## config.mk

```make
export PLATFORM = ihp-sg13g2
export DESIGN_NAME = if_stage
export DESIGN_NICKNAME = d
export VERILOG_FILES = /design/src/rtl/if_stage.sv
export SDC_FILE = /design/constraint.sdc
export NUM_CORES = 1
export LEC_CHECK = 0
export BUFFER_PORTS_ARGS = -buffer_cell sg13g2_buf_2
export CAP_MARGIN = 20
export CORE_ASPECT_RATIO = 1.5
export CORE_MARGIN = 20
export CORE_UTILIZATION = 40
export DETAILED_ROUTE_END_ITERATION = 6
export GPL_TIMING_DRIVEN = 0
export PLACE_DENSITY = 0.65
export SYNTH_ARGS = -nofsm -noshare
export SYNTH_HDL_FRONTEND = slang
export SYNTH_SLANG_ARGS = --single-unit
```

## constraint.sdc

```tcl
create_clock -name clk -period 3.1 [get_ports clk]
set_input_delay 0.31 -clock clk [delete_from_list [all_inputs] [get_ports clk]]
set_output_delay 0.31 -clock clk [all_outputs]
set_load 0.02 [all_outputs]
```

## src/rtl/if_stage.sv

```systemverilog
// ============================================================================
// if_stage
// Instruction-fetch stage sitting directly in front of the instruction memory.
// Owns the word-addressed program counter, drives the combinational memory
// read address, and captures the returned word into the IF/ID pipeline
// register. Handles hazard stalls, downstream branch/jump redirects and the
// end-of-code halt condition.
// ============================================================================
module if_stage #(
    parameter logic [31:0] RESET_PC = 32'd31,
    parameter logic [31:0] PC_MAX   = 32'd223,
    parameter logic [31:0] NOP      = 32'h0000_0000
) (
    input  logic        clk,
    input  logic        rst_n,
    input  logic        stall,
    input  logic        redirect_valid,
    input  logic [31:0] redirect_pc,
    output logic [31:0] imem_addr,
    input  logic [31:0] imem_data,
    output logic [31:0] if_id_instr,
    output logic [31:0] if_id_pc,
    output logic        if_id_valid,
    output logic        halted,
    output logic        addr_err,
    output logic [31:0] fetch_count
);

    typedef enum logic [0:0] {
        ST_RUN  = 1'b0,
        ST_HALT = 1'b1
    } state_t;

    // A redirect target is legal only inside the code region of the memory.
    function automatic logic in_code_range(input logic [31:0] addr);
        return (addr >= RESET_PC) && (addr <= PC_MAX);
    endfunction

    // ------------------------------------------------------------------------
    // State and pipeline registers
    // ------------------------------------------------------------------------
    state_t      state_r;
    logic [31:0] pc_r;
    logic [31:0] if_id_instr_r;
    logic [31:0] if_id_pc_r;
    logic        if_id_valid_r;
    logic        addr_err_r;
    logic [31:0] fetch_count_r;

    // Next-state values computed by the combinational process
    state_t      state_nxt_s;
    logic [31:0] pc_nxt_s;
    logic [31:0] if_id_instr_nxt_s;
    logic [31:0] if_id_pc_nxt_s;
    logic        if_id_valid_nxt_s;
    logic        addr_err_nxt_s;
    logic [31:0] fetch_count_nxt_s;
    logic        target_ok_s;

    // Next-state and datapath decisions; priority is redirect > stall > fetch.
    always_comb begin
        state_nxt_s       = state_r;
        pc_nxt_s          = pc_r;
        if_id_instr_nxt_s = if_id_instr_r;
        if_id_pc_nxt_s    = if_id_pc_r;
        if_id_valid_nxt_s = if_id_valid_r;
        addr_err_nxt_s    = addr_err_r;
        fetch_count_nxt_s = fetch_count_r;
        target_ok_s       = in_code_range(redirect_pc);

        case (state_r)
            ST_RUN: begin
                if (redirect_valid) begin
                    // Flush IF/ID; an illegal target is still loaded into
                    // the PC so it stays visible for debug.
                    pc_nxt_s          = redirect_pc;
                    if_id_instr_nxt_s = NOP;
                    if_id_valid_nxt_s = 1'b0;
                    if (target_ok_s) begin
                        state_nxt_s = ST_RUN;
                    end else begin
                        state_nxt_s    = ST_HALT;
                        addr_err_nxt_s = 1'b1;
                    end
                end else if (stall) begin
                    // Hold everything while the hazard unit holds us.
                    state_nxt_s = ST_RUN;
                end else begin
                    if_id_instr_nxt_s = imem_data;
                    if_id_pc_nxt_s    = pc_r;
                    if_id_valid_nxt_s = 1'b1;
                    fetch_count_nxt_s = fetch_count_r + 32'd1;
                    if (pc_r == PC_MAX) begin
                        // Last code word fetched: run off the end and stop.
                        state_nxt_s = ST_HALT;
                        pc_nxt_s    = PC_MAX + 32'd1;
                    end else begin
                        state_nxt_s = ST_RUN;
                        pc_nxt_s    = pc_r + 32'd1;
                    end
                end
            end

            ST_HALT: begin
                if (redirect_valid) begin
                    // A late branch can pull fetch back into the code region.
                    pc_nxt_s          = redirect_pc;
                    if_id_instr_nxt_s = NOP;
                    if_id_valid_nxt_s = 1'b0;
                    if (target_ok_s) begin
                        state_nxt_s = ST_RUN;
                    end else begin
                        state_nxt_s    = ST_HALT;
                        addr_err_nxt_s = 1'b1;
                    end
                end else if (stall) begin
                    state_nxt_s = ST_HALT;
                end else begin
                    // Keep emitting bubbles while halted.
                    state_nxt_s       = ST_HALT;
                    if_id_instr_nxt_s = NOP;
                    if_id_valid_nxt_s = 1'b0;
                end
            end

            default: begin
                // Unreachable encoding: park safely with a bubble.
                state_nxt_s       = ST_HALT;
                if_id_instr_nxt_s = NOP;
                if_id_valid_nxt_s = 1'b0;
            end
        endcase
    end

    // State register with asynchronous reset.
    always_ff @(posedge clk or negedge rst_n) begin
        if (!rst_n) begin
            state_r <= ST_RUN;
        end else begin
            state_r <= state_nxt_s;
        end
    end

    // PC, IF/ID pipeline register, sticky error flag and fetch counter.
    always_ff @(posedge clk or negedge rst_n) begin
        if (!rst_n) begin
            pc_r          <= RESET_PC;
            if_id_instr_r <= NOP;
            if_id_pc_r    <= 32'd0;
            if_id_valid_r <= 1'b0;
            addr_err_r    <= 1'b0;
            fetch_count_r <= 32'd0;
        end else begin
            pc_r          <= pc_nxt_s;
            if_id_instr_r <= if_id_instr_nxt_s;
            if_id_pc_r    <= if_id_pc_nxt_s;
            if_id_valid_r <= if_id_valid_nxt_s;
            addr_err_r    <= addr_err_nxt_s;
            fetch_count_r <= fetch_count_nxt_s;
        end
    end

    // ------------------------------------------------------------------------
    // Outputs: all come straight from registers
    // ------------------------------------------------------------------------
    assign imem_addr   = pc_r;
    assign if_id_instr = if_id_instr_r;
    assign if_id_pc    = if_id_pc_r;
    assign if_id_valid = if_id_valid_r;
    assign halted      = (state_r == ST_HALT);
    assign addr_err    = addr_err_r;
    assign fetch_count = fetch_count_r;

endmodule

```

## ihp-sg13g2_excerpts/config.mk

```make
# From ihp-sg13g2/config.mk (excerpt)
# The design's config.mk overrides what is set with ?=.
export DONT_USE_CELLS += \
sg13g2_lgcp_1 \
sg13g2_sighold \
sg13g2_slgcp_1 \
sg13g2_dfrbp_2
export MIN_ROUTING_LAYER    ?= Metal2
export MAX_ROUTING_LAYER    ?= Metal5
```

## ihp-sg13g2_excerpts/tech.lef

```lef
# From ihp-sg13g2/lef/sg13g2_tech.lef (excerpt)
LAYER Metal1
  TYPE ROUTING ;
  DIRECTION HORIZONTAL ;
  PITCH 0.42 ;
  WIDTH 0.16 ;
END Metal1
LAYER Metal2
  TYPE ROUTING ;
  DIRECTION VERTICAL ;
  PITCH 0.48 ;
  WIDTH 0.20 ;
END Metal2
LAYER Metal3
  TYPE ROUTING ;
  DIRECTION HORIZONTAL ;
  PITCH 0.42 ;
  WIDTH 0.20 ;
END Metal3
LAYER Metal4
  TYPE ROUTING ;
  DIRECTION VERTICAL ;
  PITCH 0.48 ;
  WIDTH 0.20 ;
END Metal4
LAYER Metal5
  TYPE ROUTING ;
  DIRECTION HORIZONTAL ;
  PITCH 0.42 ;
  WIDTH 0.20 ;
END Metal5
# From ihp-sg13g2/lef/sg13g2_stdcell.lef (excerpt)
SITE CoreSite
  CLASS CORE ;
  SIZE 0.48 BY 3.78 ;
END CoreSite
```

## ihp-sg13g2_excerpts/setRC.tcl

```tcl
# From ihp-sg13g2/setRC.tcl (excerpt)
# Resistance in kohm and capacitance in pF, per um of wire. Final timing uses extracted values instead.
set_layer_rc -layer Metal2 -resistance 2.53519E-03 -capacitance 1.69121E-04
set_layer_rc -layer Metal3 -resistance 1.54329E-03 -capacitance 1.82832E-04
set_layer_rc -layer Metal4 -resistance 6.31424E-04 -capacitance 1.66454E-04
set_layer_rc -layer Metal5 -resistance 6.84051E-04 -capacitance 8.57431E-05
set_wire_rc -signal -resistance 2.07259E-03 -capacitance 1.73072E-04
set_wire_rc -clock -resistance 2.48603E-03 -capacitance 1.44812E-04
```

## ihp-sg13g2_excerpts/cells.lib

```liberty
/* Excerpt of the cell library that the flow read, with its values unchanged. Cells: for some kinds
   of gate, the type with the most instances after synthesis of the first run. Some cells of the
   worst setup path after layout of the first run are included. Some of that path's arcs have their
   delay table, in full. Other cells, attributes and tables are omitted. */
/* ihp-sg13g2/lib/sg13g2_stdcell_typ_1p20V_25C.lib */
library (sg13g2_stdcell_typ_1p20V_25C) {
  delay_model : table_lookup;
  capacitive_load_unit (1,pf);
  leakage_power_unit : "1pW";
  time_unit : "1ns";
  voltage_unit : "1V";
  input_threshold_pct_fall : 50;
  input_threshold_pct_rise : 50;
  nom_temperature : 25;
  nom_voltage : 1.2;
  output_threshold_pct_fall : 50;
  output_threshold_pct_rise : 50;
  slew_lower_threshold_pct_fall : 20;
  slew_lower_threshold_pct_rise : 20;
  slew_upper_threshold_pct_fall : 80;
  slew_upper_threshold_pct_rise : 80;
  operating_conditions (sg13g2_stdcell_typ_1p20V_25C) {
    process : 1;
    temperature : 25;
    voltage : 1.2;
  }
  lu_table_template (TIMING_DELAY_7x7ds1) {
    variable_1 : input_net_transition;
    variable_2 : total_output_net_capacitance;
  }
  cell (sg13g2_buf_2) {
    area : 9.072;
    pin (X) {
      direction : "output";
      function : "A";
      timing () {
        related_pin : "A";
        timing_sense : positive_unate;
        timing_type : combinational;
        cell_fall (TIMING_DELAY_7x7ds1) {
          index_1 ("0.0186, 0.0966, 0.174, 0.3294, 0.6408, 1.263, 2.5074");
          index_2 ("0.001, 0.0468, 0.078, 0.1296, 0.216, 0.36, 0.6");
          values ( \
            "0.0610477, 0.122568, 0.157706, 0.215185, 0.311077, 0.470558, 0.736255", \
            "0.0973287, 0.160149, 0.195372, 0.252816, 0.348678, 0.508213, 0.773823", \
            "0.121182, 0.185907, 0.221283, 0.278717, 0.374545, 0.533945, 0.799671", \
            "0.154834, 0.224317, 0.259635, 0.317004, 0.4127, 0.572011, 0.837483", \
            "0.200369, 0.278554, 0.314848, 0.371552, 0.466412, 0.625818, 0.890958", \
            "0.25536, 0.348347, 0.386094, 0.442896, 0.537948, 0.696205, 0.961124", \
            "0.323575, 0.436744, 0.478766, 0.539276, 0.635419, 0.794093, 1.05872" \
          );
        }
      }
    }
    pin (A) {
      direction : "input";
      capacitance : 0.00261926;
      rise_capacitance : 0.002663;
      fall_capacitance : 0.00257552;
    }
  }
  cell (sg13g2_dfrbpq_1) {
    area : 48.9888;
    cell_leakage_power : 510.516;
    pin (Q) {
      direction : "output";
      function : "IQ";
      timing () {
        related_pin : "CLK";
        timing_sense : non_unate;
        timing_type : rising_edge;
        cell_rise (TIMING_DELAY_7x7ds1) {
          index_1 ("0.0186, 0.0966, 0.174, 0.3294, 0.6408, 1.263, 2.5074");
          index_2 ("0.001, 0.0234, 0.039, 0.0648, 0.108, 0.18, 0.3");
          values ( \
            "0.156312, 0.221556, 0.264872, 0.336742, 0.456284, 0.655461, 0.98727", \
            "0.193883, 0.259702, 0.303134, 0.374646, 0.494267, 0.693571, 1.02603", \
            "0.219552, 0.28525, 0.328671, 0.400172, 0.519756, 0.718981, 1.05283", \
            "0.258003, 0.323679, 0.367198, 0.438686, 0.558207, 0.75734, 1.0894", \
            "0.313349, 0.378983, 0.422406, 0.494019, 0.613563, 0.812697, 1.14462", \
            "0.389671, 0.455303, 0.498808, 0.570266, 0.689911, 0.889149, 1.22102", \
            "0.492522, 0.55849, 0.601935, 0.673454, 0.793027, 0.992345, 1.32417" \
          );
        }
      }
    }
    pin (CLK) {
      direction : "input";
      capacitance : 0.00276968;
      rise_capacitance : 0.00296935;
      fall_capacitance : 0.00253673;
    }
    pin (D) {
      direction : "input";
      capacitance : 0.00141962;
      rise_capacitance : 0.00140953;
      fall_capacitance : 0.00142972;
    }
    pin (RESET_B) {
      direction : "input";
      capacitance : 0.00508666;
      rise_capacitance : 0.00509659;
      fall_capacitance : 0.00507838;
    }
    ff (IQ,IQN) {
      clear : "RESET_B'";
      clocked_on : "CLK";
      next_state : "D";
    }
  }
  cell (sg13g2_inv_1) {
    area : 5.4432;
    cell_leakage_power : 63.0032;
    pin (Y) {
      direction : "output";
      function : "!(A)";
    }
    pin (A) {
      direction : "input";
      capacitance : 0.00286745;
      rise_capacitance : 0.0029192;
      fall_capacitance : 0.00281571;
    }
  }
  cell (sg13g2_nand2_1) {
    area : 7.2576;
    cell_leakage_power : 81.2456;
    pin (Y) {
      direction : "output";
      function : "!(A*B)";
    }
    pin (A) {
      direction : "input";
      capacitance : 0.00288593;
      rise_capacitance : 0.00292764;
      fall_capacitance : 0.00284422;
    }
    pin (B) {
      direction : "input";
      capacitance : 0.00297812;
      rise_capacitance : 0.00309603;
      fall_capacitance : 0.0028602;
    }
  }
  cell (sg13g2_nor4_1) {
    area : 10.8864;
    pin (Y) {
      direction : "output";
      function : "!(A+B+C+D)";
      timing () {
        related_pin : "B";
        timing_sense : negative_unate;
        timing_type : combinational;
        cell_rise (TIMING_DELAY_7x7ds1) {
          index_1 ("0.0186, 0.0966, 0.174, 0.3294, 0.6408, 1.263, 2.5074");
          index_2 ("0.001, 0.0234, 0.039, 0.0648, 0.108, 0.18, 0.3");
          values ( \
            "0.110973, 0.377816, 0.561058, 0.863887, 1.37066, 2.21586, 3.62286", \
            "0.136035, 0.404107, 0.587948, 0.891238, 1.39861, 2.24406, 3.65119", \
            "0.152795, 0.425111, 0.609337, 0.912966, 1.42021, 2.26533, 3.6744", \
            "0.176436, 0.465207, 0.650311, 0.954239, 1.46609, 2.30749, 3.71512", \
            "0.20601, 0.536736, 0.730395, 1.03846, 1.54689, 2.39279, 3.80151", \
            "0.242056, 0.649116, 0.865109, 1.19216, 1.71385, 2.56176, 3.97013", \
            "0.303205, 0.820733, 1.07775, 1.44935, 2.01475, 2.89457, 4.31428" \
          );
        }
      }
    }
    pin (A) {
      direction : "input";
      capacitance : 0.00298675;
      rise_capacitance : 0.0029524;
      fall_capacitance : 0.00302109;
    }
    pin (B) {
      direction : "input";
      capacitance : 0.003003;
      rise_capacitance : 0.00299387;
      fall_capacitance : 0.00301212;
    }
    pin (C) {
      direction : "input";
      capacitance : 0.00297233;
      rise_capacitance : 0.00298617;
      fall_capacitance : 0.00295848;
    }
    pin (D) {
      direction : "input";
      capacitance : 0.00283259;
      rise_capacitance : 0.00292446;
      fall_capacitance : 0.00274073;
    }
  }
  cell (sg13g2_xnor2_1) {
    area : 14.5152;
    cell_leakage_power : 194.767;
    pin (Y) {
      direction : "output";
      function : "!(A^B)";
    }
    pin (A) {
      direction : "input";
      capacitance : 0.00562179;
      rise_capacitance : 0.00565498;
      fall_capacitance : 0.0055886;
    }
    pin (B) {
      direction : "input";
      capacitance : 0.00508831;
      rise_capacitance : 0.00510961;
      fall_capacitance : 0.00506701;
    }
  }
}
```

Word-level counts from Yosys, hierarchy flattened:

Cells that the tools add are included.

* add/subtract/negate cells: 2
* reduce and logical (&&, ||, !) cells: 5
* equal/unequal tests: 4
* mux-type cells: 23
* bitwise operators: 4
* order comparisons: 2

Operators by type and width (count)
* $mux 32: 8
* $pmux 32 s2: 2
* $add 32x1->32 const B: 2
* $eq 32x8->1 const B: 1
* $ge 32x5->1 const B: 1
* $le 32x8->1 const B: 1
* $mux 1: 11
* $ne 3x3->1 const B: 2
* $reduce_and 2->1: 3
* $not 1->1: 4
* $pmux 1 s2: 2
* $reduce_and 3->1: 1
* $ne 2x2->1 const B: 1
* $logic_and 1x1->1: 1

* register bits: 131

Logic depth before layout (Yosys ltp):

Gate-level depths: netlist of the first run.

* depth in word-level cells: 5
* gate-level depth with buffers: 7

Worst setup path after synthesis of the first run:

Ideal clock, no wire load.

* path type: input to register
* start: input port stall
* end: register fetch_count_r[23], in the netlist fetch_count[23]
* setup slack: 1694 ps
* stages on the path: 7
* data arrival time: 1281 ps
* buffers on the path: 2
* path through: or2_1 -> buf_4 -> or4_1 -> buf_4 -> nor4_2 -> nand4_1 -> xnor2_1

* word-level cells in the longest chain between the ends: 2

Ends and longest elaborated chain
* start, declared: RTL line 16 `input logic stall,`
* $not 1->1 (no source line)
* $reduce_and 3->1 (no source line)
* end signal, assigned: RTL line 159 `fetch_count_r <= fetch_count_nxt_s;`
* end, declared: RTL line 48 `logic [31:0] fetch_count_r;`

Every way passes these cells.
A chain may end at the register's enable or synchronous reset.

Final worst setup path of the first run:

* start: register pc_r[13], in the netlist imem_addr[13]
* end: register pc_r[29], in the netlist imem_addr[29]

* word-level cells in the longest chain between the ends: 5
* elaborated cells between the ends (all ways): 6

Ends and longest elaborated chain
* start, declared: RTL line 43 `logic [31:0] pc_r;`
* start signal, assigned: RTL line 154 `pc_r <= pc_nxt_s;`
* $add 32x1->32 or $eq 32x8->1 (tied branches): RTL line 99, 93
* $mux 32 (*): RTL line 93 `if (pc_r == PC_MAX) begin`
* $mux 32 (*): RTL line 85 `end else if (stall) begin`
* $mux 32 (*): RTL line 73 `if (redirect_valid) begin`
* $pmux 32 s2 (*): RTL line 71 `case (state_r)`

Mark *: on every way between the ends. The rest lies on a longest branch, timed or not. The select of a mux whose other input is x is not followed.

The excerpt's cells in the synthesized netlist of the first run:

Instances and area
* dfrbpq_1: count 131, total area 6417.5 um2
* nand2_1: count 53, total area 384.7 um2
* inv_1: count 50, total area 272.2 um2
* xnor2_1: count 47, total area 682.2 um2
* nor4_1: count 33, total area 359.3 um2
* buf_2: count 4, total area 36.3 um2
* other types (22): count 254, total area 2729.4 um2
* total: count 572, total area 10881.5 um2

Cell delays on the worst setup path of the routed design of the first run:

Extracted parasitics: loads include the wires, and delays are computed at the effective capacitance, not at the whole load.

* path type: register to register
* launch clock arrival: 0.3642 ns

Arc by arc
* dfrbpq_1: arc CLK -> Q, transitions rise -> rise, wire delay to the input 0.0000 ns, input slew 0.0266 ns, fanout 2, load 0.0072 pF, cell delay 0.1782 ns, arrival at the output 0.5424 ns
* buf_2: arc A -> X, transitions rise -> rise, wire delay to the input 0.0000 ns, input slew 0.0394 ns, fanout 6, load 0.0344 pF, cell delay 0.1172 ns, arrival at the output 0.6595 ns
* nand4_1: arc B -> Y, transitions rise -> fall, wire delay to the input 0.0005 ns, input slew 0.0794 ns, fanout 3, load 0.0151 pF, cell delay 0.2063 ns, arrival at the output 0.8663 ns
* or4_1: arc D -> X, transitions fall -> fall, wire delay to the input 0.0003 ns, input slew 0.1990 ns, fanout 1, load 0.0059 pF, cell delay 0.2159 ns, arrival at the output 1.0825 ns
* buf_2: arc A -> X, transitions fall -> fall, wire delay to the input 0.0001 ns, input slew 0.0519 ns, fanout 2, load 0.0148 pF, cell delay 0.0952 ns, arrival at the output 1.1778 ns
* buf_1: arc A -> X, transitions fall -> fall, wire delay to the input 0.0002 ns, input slew 0.0355 ns, fanout 8, load 0.0457 pF, cell delay 0.1641 ns, arrival at the output 1.3420 ns
* nor4_1: arc B -> Y, transitions fall -> rise, wire delay to the input 0.0016 ns, input slew 0.1460 ns, fanout 1, load 0.0108 pF, cell delay 0.2657 ns, arrival at the output 1.6094 ns
* mux2_1: arc S -> X, transitions rise -> fall, wire delay to the input 0.0002 ns, input slew 0.2379 ns, fanout 1, load 0.0062 pF, cell delay 0.2210 ns, arrival at the output 1.8306 ns
* a21o_1: arc B1 -> X, transitions fall -> fall, wire delay to the input 0.0001 ns, input slew 0.0432 ns, fanout 1, load 0.0045 pF, cell delay 0.1105 ns, arrival at the output 1.9412 ns

* data arrival time: 1.9412 ns
* data required time: 3.3427 ns
* setup slack: 1.4015 ns

==> metrics.yaml, run 1 <==
cts_root_buffer: "buf_8"
synth.largest_area_cell: "dfrbpq_1"
antenna_found_initial: 0
insertion_delay_ns: 0.36
antenna_cells: 0
crit_slowest_cell: "nor4_1"
violations: "max-fanout violations"
synth_area_leaders: "dfrbpq_1 59%, xnor2_1 6.3%, mux2_1 4.3%, nand2_1 3.5%, nor4_1 3.3%"
final_cells: 869
drt_iter0_drc: 356
firstDrtPassIters: 4
grtUsageTotal_pct: 9.06
clk_pin_slew_ns: 0.03
port_buffers: 198
synth_top_area_share_pct: 59.0
ys_seq_area_share_pct: 59.0
leakagePower_uw: 0.845
grt_pass1_vias: 5622
ys_types: 28
worst_pin_slew_ns: 0.367
drive_above_1_share_pct: 29.6
ys_ff_latch: 131
place.gp.congestion: 0.594
final_common_cell: "buf_2"
cts_buffers: 49
core_area_um2: 26400
htreeDepth: 5
critPathMaxFanout: 8
die_h_um: 242
cts_sinks: 131
max-slew-margin-rel_pct: 85.4
yosys_warnings: 1
dr_total_vias: 5344
multi_input_area_um2: 3870
irDropWorstVdd_mv: 5.33
ant_nets: 0
hold_violations: 0
die-area_um2: 42300
synth_area_um2: 10900
critical_path.max_stage_delay_ns: 0.27
drv_fanout: 1
cts_setup_buffers: 0
n_tap_cell: 0
overflow: 0
grt_pass1_wl_mm: 42.6
netlist_instances: 572
cts_tree: "done"
final.setup.tns_ns: 0
crit_buf_inv: 3
nets: 936
via_per_inst: 6.15
hold_class: "in2reg"
initial_core_util_pct: 41.2
drv_slew: 0
required_ns: 3.34
place_hpwl_mm: 22.5
syn_nets: 640
io_pins: 199
grt_max_degree: 17
dp.cells: 817
fmax_mhz: 589
holdWs_ns: 0.107
rsz0062_at_grt: "false"
power_density_nw_per_um2: 361
min_period_over_period_pct: 54.8
clock_path_buffers: 3
final.min_clock_period_ns: 1.70
wire_per_inst_um: 32.9
core.rowCount: 52
area_growth_pct: 33.6
status: "finished, violations left"
wl_mm: 28.6
mostFrequentLayoutCells: "202 x buf_2, 131 x dfrbpq_1, 83 x buf_1, 53 x inv_1, 53 x nand2_1"
crit_path_end_kind: "flop"
setup_violations: 0
seq_area_um2: 6420
placed_area_um2: 13000
crit_arrival_ns: 1.94
nFillCells: 1437
start_kind: "flop"
maxCapViolCount: 0
holdBufCountCts: 0
synth_area_per_cell_um2: 19.0
crit_path_cell_trace: "buf_2 -> nand4_1 -> or4_1 -> buf_2 -> buf_1 -> nor4_1 -> mux2_1 -> a21o_1"
cts_resized: 0
final_cell_area_um2: 14500
dieWidth_um: 175
drc: 0
criticalPathCategory: "reg2reg"
utilization_pct: 55.0
cp_top_family: "simple AND/OR/NAND/NOR gates"
crit_top_cell: "buf_2"
skew_ns: 0.00580
## power breakdown
group          internal [uW]  switching, uW  total (uW)
sequential              2490           89.2        2580
clock                   1530            638        2170
combinational            205            291         497
total                   4230           1020        5250
## per-layer routing
layer   wire length, um  part of all wire (%)  GRT usage, %  vias up
Metal1                -                     -             -     2674
Metal2            14700                    51          23.1     2547
Metal3            13000                    45          14.0      123
Metal4              907                   3.2         0.150        0
Metal5                0                     0             0        -
## worst register-to-register path: cells and delay by family, from the launching register on
family          cells  stage delay (ns)
compound gates      1             0.11
buf+inv             3             0.38
flops               1             0.18
mux                 1             0.22
simple gates        3             0.70
## per-stage QoR
| step | total power, uW | worst slack [ns] |
|---|---|---|
| floorplan | 2820 | 1.69 |
| global placement | 3080 | 0.943 |
| detailed placement | 3100 | 1.36 |
| CTS | 5280 | 1.42 |
| global route | 5420 | 1.29 |
| finish | 5250 | 1.40 |
## state kept, by name, indices dropped and copies added, names as in the netlist
register and flops:
if_id_instr 32, if_id_valid 1, halted 1, if_id_pc 32, addr_err 1, imem_addr 32, fetch_count 32
## Yosys cell counts
master,n
nand2_1,53
and2_1,3
mux2_1,26
nor4_1,33
buf_4,2
buf_2,4
nand4_1,13
dfrbpq_1,131
nand2b_1,3
buf_1,36
or4_1,4
nor3_1,10
nand3_1,16
or2_1,7
nor2b_1,10
inv_1,50
a21o_1,7
nor2_1,19
xnor2_1,47
and3_1,5
a21oi_1,7
o21ai_1,33
xor2_1,7
nand3b_1,2
nor4_2,4
a22oi_1,33
or3_1,2
and4_1,5
## kinds of logic after synthesis
kind of cell           share of synthesized area [%]
multiplexers                                    4.34
AO/OA/AOI/OAI                                   7.44
AND/OR/NAND/NOR                                 16.5
buffers and inverters                           5.50
flip-flops                                      59.0
XOR/XNOR                                        7.20
## area by class of cell
cell class,count,share of cell area (%)
flip-flops and latches,131,44.1
multi-input cells,349,26.6
repair buffers,245,14.7
clock buffers,49,10.3
plain buffers,42,2.25
inverters,50,1.87
clock inverters,3,0.112
## worst paths after layout
path,start,end,slack (ns),cells past startpoint
min in group asynchronous,rst_n,fetch_count[2]$_DFFE_PN0P_,0.42,3
min reg2reg,if_id_pc[16]$_DFFE_PN0P_,if_id_pc[16]$_DFFE_PN0P_,0.28,2
max in group asynchronous,rst_n,fetch_count[14]$_DFFE_PN0P_,2.00,5
min,redirect_pc[2],imem_addr[2]$_DFFE_PN1P_,0.11,2
max reg2reg,imem_addr[13]$_DFFE_PN0P_,imem_addr[29]$_DFFE_PN0P_,1.40,8
max,imem_addr[13]$_DFFE_PN0P_,imem_addr[29]$_DFFE_PN0P_,1.40,8
Note: power is estimated with default switching activity, not from simulation.
==> run 2, diff against run 1 <==
Settings changed: PLACE_DENSITY 0.65 to 0.68.
Clock period 3.1 ns to 1.55 ns, I/O delays scaled along.
==> metrics.yaml, run 2 (synthesis results as in run 1) <==
status: "finished, violations left"
violations: "max-fanout violations"
place_hpwl_mm: 21.6  # -4.0%
grt_pass1_wl_mm: 43.9  # +3.1%
area_growth_pct: 44.5
grt_pass1_vias: 5729  # +1.9%
drt_iter0_drc: 395  # +11%
drc: 0  # unchanged
dp.cells: 817  # unchanged
cts_root_buffer: "buf_8"
required_ns: 1.78  # -1.56 ns
final_common_cell: "buf_2"
hold_violations: 0  # unchanged
cts_sinks: 131  # unchanged
dieWidth_um: 175  # unchanged
rsz0062_at_grt: "true"
cts_tree: "done"
drv_slew: 0  # unchanged
ant_nets: 0  # unchanged
port_buffers: 198  # unchanged
max-slew-margin-rel_pct: 85.2  # -0.13 points
irDropWorstVdd_mv: 7.98  # +50%
drive_above_1_share_pct: 28.4  # -1.2 points
wl_mm: 30.0  # +4.9%
pre_cts_slack_ns: -0.0575  # -1.42 ns
nets: 1011  # +8.0%
core.rowCount: 52  # unchanged
final.min_clock_period_ns: 1.50  # -0.196 ns
p_sw_uw: 2030  # +100%
min_period_over_period_pct: 96.9  # +42 points
io_pins: 199  # unchanged
switching_share_pct: 19.2  # -0.18 points
via_per_inst: 5.98  # -2.8%
cts_buffers: 49  # unchanged
combPwrFrac_pct: 10.4  # +0.9 points
wire_per_inst_um: 31.8  # -3.4%
worst_pin_slew_ns: 0.370  # +0.00328 ns
mostFrequentLayoutCells: "206 x buf_2, 131 x dfrbpq_1, 88 x buf_1, 63 x dlygate4sd3_1, 53 x inv_1"
die-area_um2: 42300  # unchanged
core_area_um2: 26400  # unchanged
place.gp.congestion: 0.583  # -1.7%
start_kind: "flop"
firstDrtPassIters: 5  # +1
fmax_mhz: 665  # +13%
die_h_um: 242  # unchanged
p_int_uw: 8540  # +100%
pwr-share-seq_pct: 48.8  # -0.4 points
antenna_cells: 0  # unchanged
crit_arrival_ns: 1.74  # -0.20 ns
htreeDepth: 5  # unchanged
fin_ws_ns: 0.0473  # -1.35 ns
holdWs_ns: 0.0359  # -0.0709 ns
grtUsageTotal_pct: 9.45  # +0.39 points
maxCapViolCount: 0  # unchanged
n_tap_cell: 0  # unchanged
skew_ns: 0.00601  # +0.000209 ns
antenna_found_initial: 0  # unchanged
initial_core_util_pct: 41.2  # unchanged
final.setup.tns_ns: 0  # unchanged
drv_fanout: 1  # unchanged
hold_class: "in2reg"
power_density_nw_per_um2: 673  # +86%
clock_path_buffers: 3  # unchanged
clk_pin_slew_ns: 0.03  # about the same
leakagePower_uw: 0.806  # -4.6%
power_frac_clock_pct: 40.8  # -0.5 points
crit_path_end_kind: "flop"
overflow: 0  # unchanged
insertion_delay_ns: 0.36  # about the same
final_cells: 944  # +8.6%
setup_violations: 0  # unchanged
critPathMaxFanout: 8  # unchanged
dr_total_vias: 5645  # +5.6%
criticalPathCategory: "reg2reg"
grt_max_degree: 17  # unchanged
utilization_pct: 59.5  # +4.5 points
## run 2: cell types whose count changed in the layout (fill, tap and decap cells not counted), moves of 3 or more
cell	before	now
nor4_1	33	30
buf_4	2	5
buf_2	202	206
buf_1	83	88
dlygate4sd3_1	0	63
nor4_2	4	7
## run 2: power groups by stage
stage	registers [uW]	logic, uW	clock network (uW)
CTS	5160	1100	4330
detailed placement	5190	999	0
global route	5200	1190	4510
floorplan	5340	296	0
global placement	5200	970	0
finish	5160	1100	4320
## run 2: stage by stage
stage          power [uW]  instance area [um2]
2_1_floorplan        5630                10900
3_3_place_gp         6170                12700
3_5_place_dp         6190                13000
4_1_cts             10600                15600
5_1_grt             10900                15700
6_report            10600                15700
## run 2: per-layer routing
| metal | vias to the layer above | routed length, um | GRT usage [%] |
|---|---|---|---|
| Metal5 | - | 0 | 0 |
| Metal4 | 0 | 952 | 0.311 |
| Metal3 | 157 | 13400 | 14.5 |
| Metal2 | 2658 | 15600 | 24.2 |
| Metal1 | 2830 | - | - |
## run 2: final cells by class
class                   count  area (um2)
clock inverters             3        16.3
inverters                  50         272
clock buffers              49        1500
repair buffers            320        3270
plain buffers              42         334
multi-input cells         349        3900
flip-flops and latches    131        6420
fillers                  1304       10700
## run 2: worst paths after layout
check,cells after the start,end,from,slack [ns]
max,8,imem_addr[18]$_DFFE_PN0P_,imem_addr[0]$_DFFE_PN1P_,0.05
min,3,imem_addr[31]$_DFFE_PN0P_,redirect_pc[31],0.04
min in group asynchronous,3,imem_addr[31]$_DFFE_PN0P_,rst_n,0.38
max reg2reg,8,imem_addr[18]$_DFFE_PN0P_,imem_addr[0]$_DFFE_PN1P_,0.05
max in group asynchronous,5,if_id_pc[18]$_DFFE_PN0P_,rst_n,0.58
min reg2reg,2,if_id_pc[3]$_DFFE_PN0P_,if_id_pc[3]$_DFFE_PN0P_,0.28
## run 2: critical path: stages (launching register included)
cell,delay [ns]
dfrbpq_1,0.21
or2_1,0.15
or4_1,0.19
buf_4,0.10
buf_1,0.11
buf_1,0.17
nor4_1,0.22
xnor2_1,0.14
o21ai_1,0.07
## run 2: repair_timing
action	4_1_cts	5_1_grt
endpoints found under the hold margin	63	0
hold buffers	63	0
setup buffers	1	11
endpoints found under the setup margin	6	30
gates resized for setup	2	10
pin swaps	2	5
==> run 3, diff against run 2 <==
Settings changed: ABC_AREA from default to 1.
==> metrics.yaml, run 3 <==
critical_path.max_stage_delay_ns: 0.18  # -0.04 ns
multi_input_area_um2: 3910  # +0.23%
crit_path_end_kind: "flop"
clk_pin_slew_ns: 0.03  # about the same
crit_arrival_ns: 2.24  # +0.50 ns
reg2reg_to: "imem_addr[31]$_DFFE_PN0P_"
wl_mm: 31.7  # +5.6%
mostFrequentLayoutCells: "213 x buf_2, 125 x dfrbpq_1, 105 x buf_1, 100 x inv_1, 92 x o21ai_1"
area_growth_pct: 44.0
final_cell_area_um2: 15900  # +1.3%
insertion_delay_ns: 0.36  # about the same
synth.largest_area_cell: "dfrbpq_1"
critPathMaxFanout: 5  # -3
synth_top_area_share_pct: 58.1  # -0.92 points
startpoint: "imem_addr[0]$_DFFE_PN1P_"
setup_violations: 33  # +33
drive_above_1_share_pct: 30.8  # +2.4 points
ys_seq_area_share_pct: 58.1  # -0.92 points
drc: 0  # unchanged
min_period_over_period_pct: 129  # +32 points
cts_buffers: 49  # unchanged
worst_pin_slew_ns: 0.277  # -0.0928 ns
drv_fanout: 1  # unchanged
drv_slew: 0  # unchanged
criticalPathCategory: "reg2reg"
yosys_warnings: 1  # unchanged
place_hpwl_mm: 23.2  # +7.2%
synth_most_common_cell: "dfrbpq_1"
wl_metal2_mm: 16.3  # +4.1%
via_per_inst: 5.83  # -2.6%
netlist_instances: 665  # +16%
antenna_found_initial: 0  # unchanged
io_pins: 199  # unchanged
fmax_mhz: 501  # -25%
dp.cells: 911  # +12%
grt_max_degree: 17  # unchanged
irDropWorstVdd_mv: 12.6  # +59%
htreeDepth: 5  # unchanged
cts_tree: "done"
final_cells: 1052  # +11%
final_common_cell: "buf_2"
ys_ff_latch: 131  # unchanged
start_kind: "flop"
power_density_nw_per_um2: 684  # +1.7%
core_area_um2: 27100  # +2.7%
cts_sinks: 131  # unchanged
crit_path_cell_trace: "nor2_2 -> nand4_1 -> nor3_2 -> nand4_1 -> nor3_2 -> nand4_1 -> buf_4 -> nor3_2 -> nand4_1 -> buf_4 -> nor3_2 -> nand2_1 -> nand2_1 -> nand3_1 -> nand2_1 -> nand2_2"
cp_top_family: "simple AND/OR/NAND/NOR gates"
core.rowCount: 53  # +1.9%
holdWs_ns: 0.0290  # -0.00696 ns
violations: "max-fanout violations, negative setup slack"
overflow: 0  # unchanged
dr_total_vias: 6130  # +8.6%
synth_area_leaders: "dfrbpq_1 58%, o21ai_1 7.6%, a21oi_1 4.9%, inv_1 4.9%, nand2_1 4.9%"
rsz0062_at_grt: "true"
syn_nets: 733  # +15%
crit_slowest_cell: "dfrbpq_2"
port_buffers: 198  # unchanged
reg2reg_setup_slack_ns: -0.44  # -0.49 ns
leakagePower_uw: 0.825  # +2.4%
nFillCells: 1423  # +9.1%
fin_ws_ns: -0.444  # -0.491 ns
die_h_um: 244  # +0.65%
maxCapViolCount: 0  # unchanged
ys_top_cells_by_count: "131 x dfrbpq_1, 99 x inv_1, 92 x o21ai_1"
hold_class: "in2reg"
synth_top_flop_cell: "dfrbpq_1"
required_ns: 1.80  # +0.02 ns
n_tap_cell: 0  # unchanged
hold_violations: 0  # unchanged
ys_types: 27  # -3.6%
wire_per_inst_um: 30.1  # -5.2%
timing.rr.start: "imem_addr[0]$_DFFE_PN1P_"
cts_root_buffer: "buf_8"
endpoint: "imem_addr[31]$_DFFE_PN0P_"
antenna_cells: 0  # unchanged
die-area_um2: 42800  # +1.3%
r2r_cells: 16  # +8
synth_area_um2: 11100  # +1.6%
hold_depth: 4  # +1
synth_area_per_cell_um2: 16.6  # -13%
initial_core_util_pct: 40.8  # -0.43 points
pre_cts_slack_ns: -0.839  # -0.782 ns
ant_nets: 0  # unchanged
drt_iter0_drc: 320  # -19%
status: "finished, violations left"
placed_area_um2: 13200  # +1.8%
final.setup.tns_ns: -7.83  # -7.83 ns
grt_pass1_wl_mm: 46.2  # +5.2%
final.min_clock_period_ns: 1.99  # +0.491 ns
place.gp.congestion: 0.588  # +0.86%
grt_pass1_vias: 6170  # +7.7%
wl_metal4_mm: 1.69  # +78%
firstDrtPassIters: 5  # unchanged
crit_buf_inv: 2  # -1
seq_area_um2: 6430  # +0.17%
nets: 1117  # +10%
skew_ns: 0.00484  # -0.00116 ns
wl_metal3_mm: 13.7  # +2.3%
dieWidth_um: 176  # +0.60%
grtUsageTotal_pct: 9.87  # +0.43 points
max-slew-margin-rel_pct: 88.9  # +3.7 points
clock_path_buffers: 3  # unchanged
cp.depth: 16  # +8
[run 3: cell types whose count changed in the layout (fill, tap and decap cells not counted), sizes merged, moves of 24 or more]
cell / previous run / this run
o21ai: 33 / 92
nand2: 53 / 77
a22oi: 33 / 2
inv: 53 / 107
buf: 348 / 380
nor4: 37 / 8
dlygate4sd3: 63 / 32
a21oi: 7 / 60
mux2: 26 / 0
nor2: 19 / 49
[run 3: cell families after synthesis]
kind of cell / Yosys count / synth area share (%)
buffers and inverters: 132 / 7.26
AND/OR/NAND/NOR: 195 / 15.2
AO/OA/AOI/OAI: 160 / 13.4
flip-flops: 131 / 58.1
XOR/XNOR: 47 / 6.17
[run 3: layout make-up]
cell class                 count  area share (%)
clock buffer                  51            9.54
inverter                     104            3.70
clock inverter                 3           0.103
buffer                        28            1.68
multi-input combinational    402            24.6
sequential                   131            40.4
timing repair buffer         333            20.0
[run 3: worst min-delay path: stages]
cell     delay, ns
buf_2         0.06
nand2_1       0.05
nand3_1       0.05
o21ai_1       0.04
[run 3: how the worst min path moves through the flow]
stage                                  end  slack (ns)                         from
2_1_floorplan         addr_err$_DFFE_PN0P_        0.25                        rst_n
3_3_place_gp   fetch_count[31]$_DFFE_PN0P_        0.27  fetch_count[31]$_DFFE_PN0P_
3_5_place_dp   fetch_count[31]$_DFFE_PN0P_        0.28  fetch_count[31]$_DFFE_PN0P_
4_1_cts           imem_addr[1]$_DFFE_PN1P_       0.009               redirect_pc[1]
5_1_grt           imem_addr[1]$_DFFE_PN1P_       0.008               redirect_pc[1]
6_report          imem_addr[1]$_DFFE_PN1P_        0.03               redirect_pc[1]
[run 3: where the power goes]
group | internal (uW) | total [uW] | switching, uW
clock network | 3070 | 4360 | 1280
logic | 521 | 1320 | 798
registers | 5030 | 5210 | 186
total | 8620 | 10900 | 2270
[run 3: what timing repair did]
item                       CTS  global route
setup endpoints to repair   66            83
setup buffers               58            14
gates cloned                 0             0
pin swaps                   12            15
hold endpoints to repair    32             0
resized for setup           30            23
hold buffers                32             0
[run 3: per-stage QoR]
step,utilization (%),total power [uW]
2_1_floorplan,-,5830
3_3_place_gp,47.6,6450
3_5_place_dp,48.9,6480
4_1_cts,58.4,10900
5_1_grt,58.7,11200
6_report,58.7,10900
[run 3: per-layer routing]
| layer | global-route usage, % | share of wire [%] | up-vias |
|---|---|---|---|
| Metal5 | 0 | 0 | - |
| Metal4 | 0.589 | 5.3 | 0 |
| Metal3 | 14.7 | 43 | 229 |
| Metal2 | 25.7 | 51 | 2842 |
| Metal1 | - | - | 3059 |
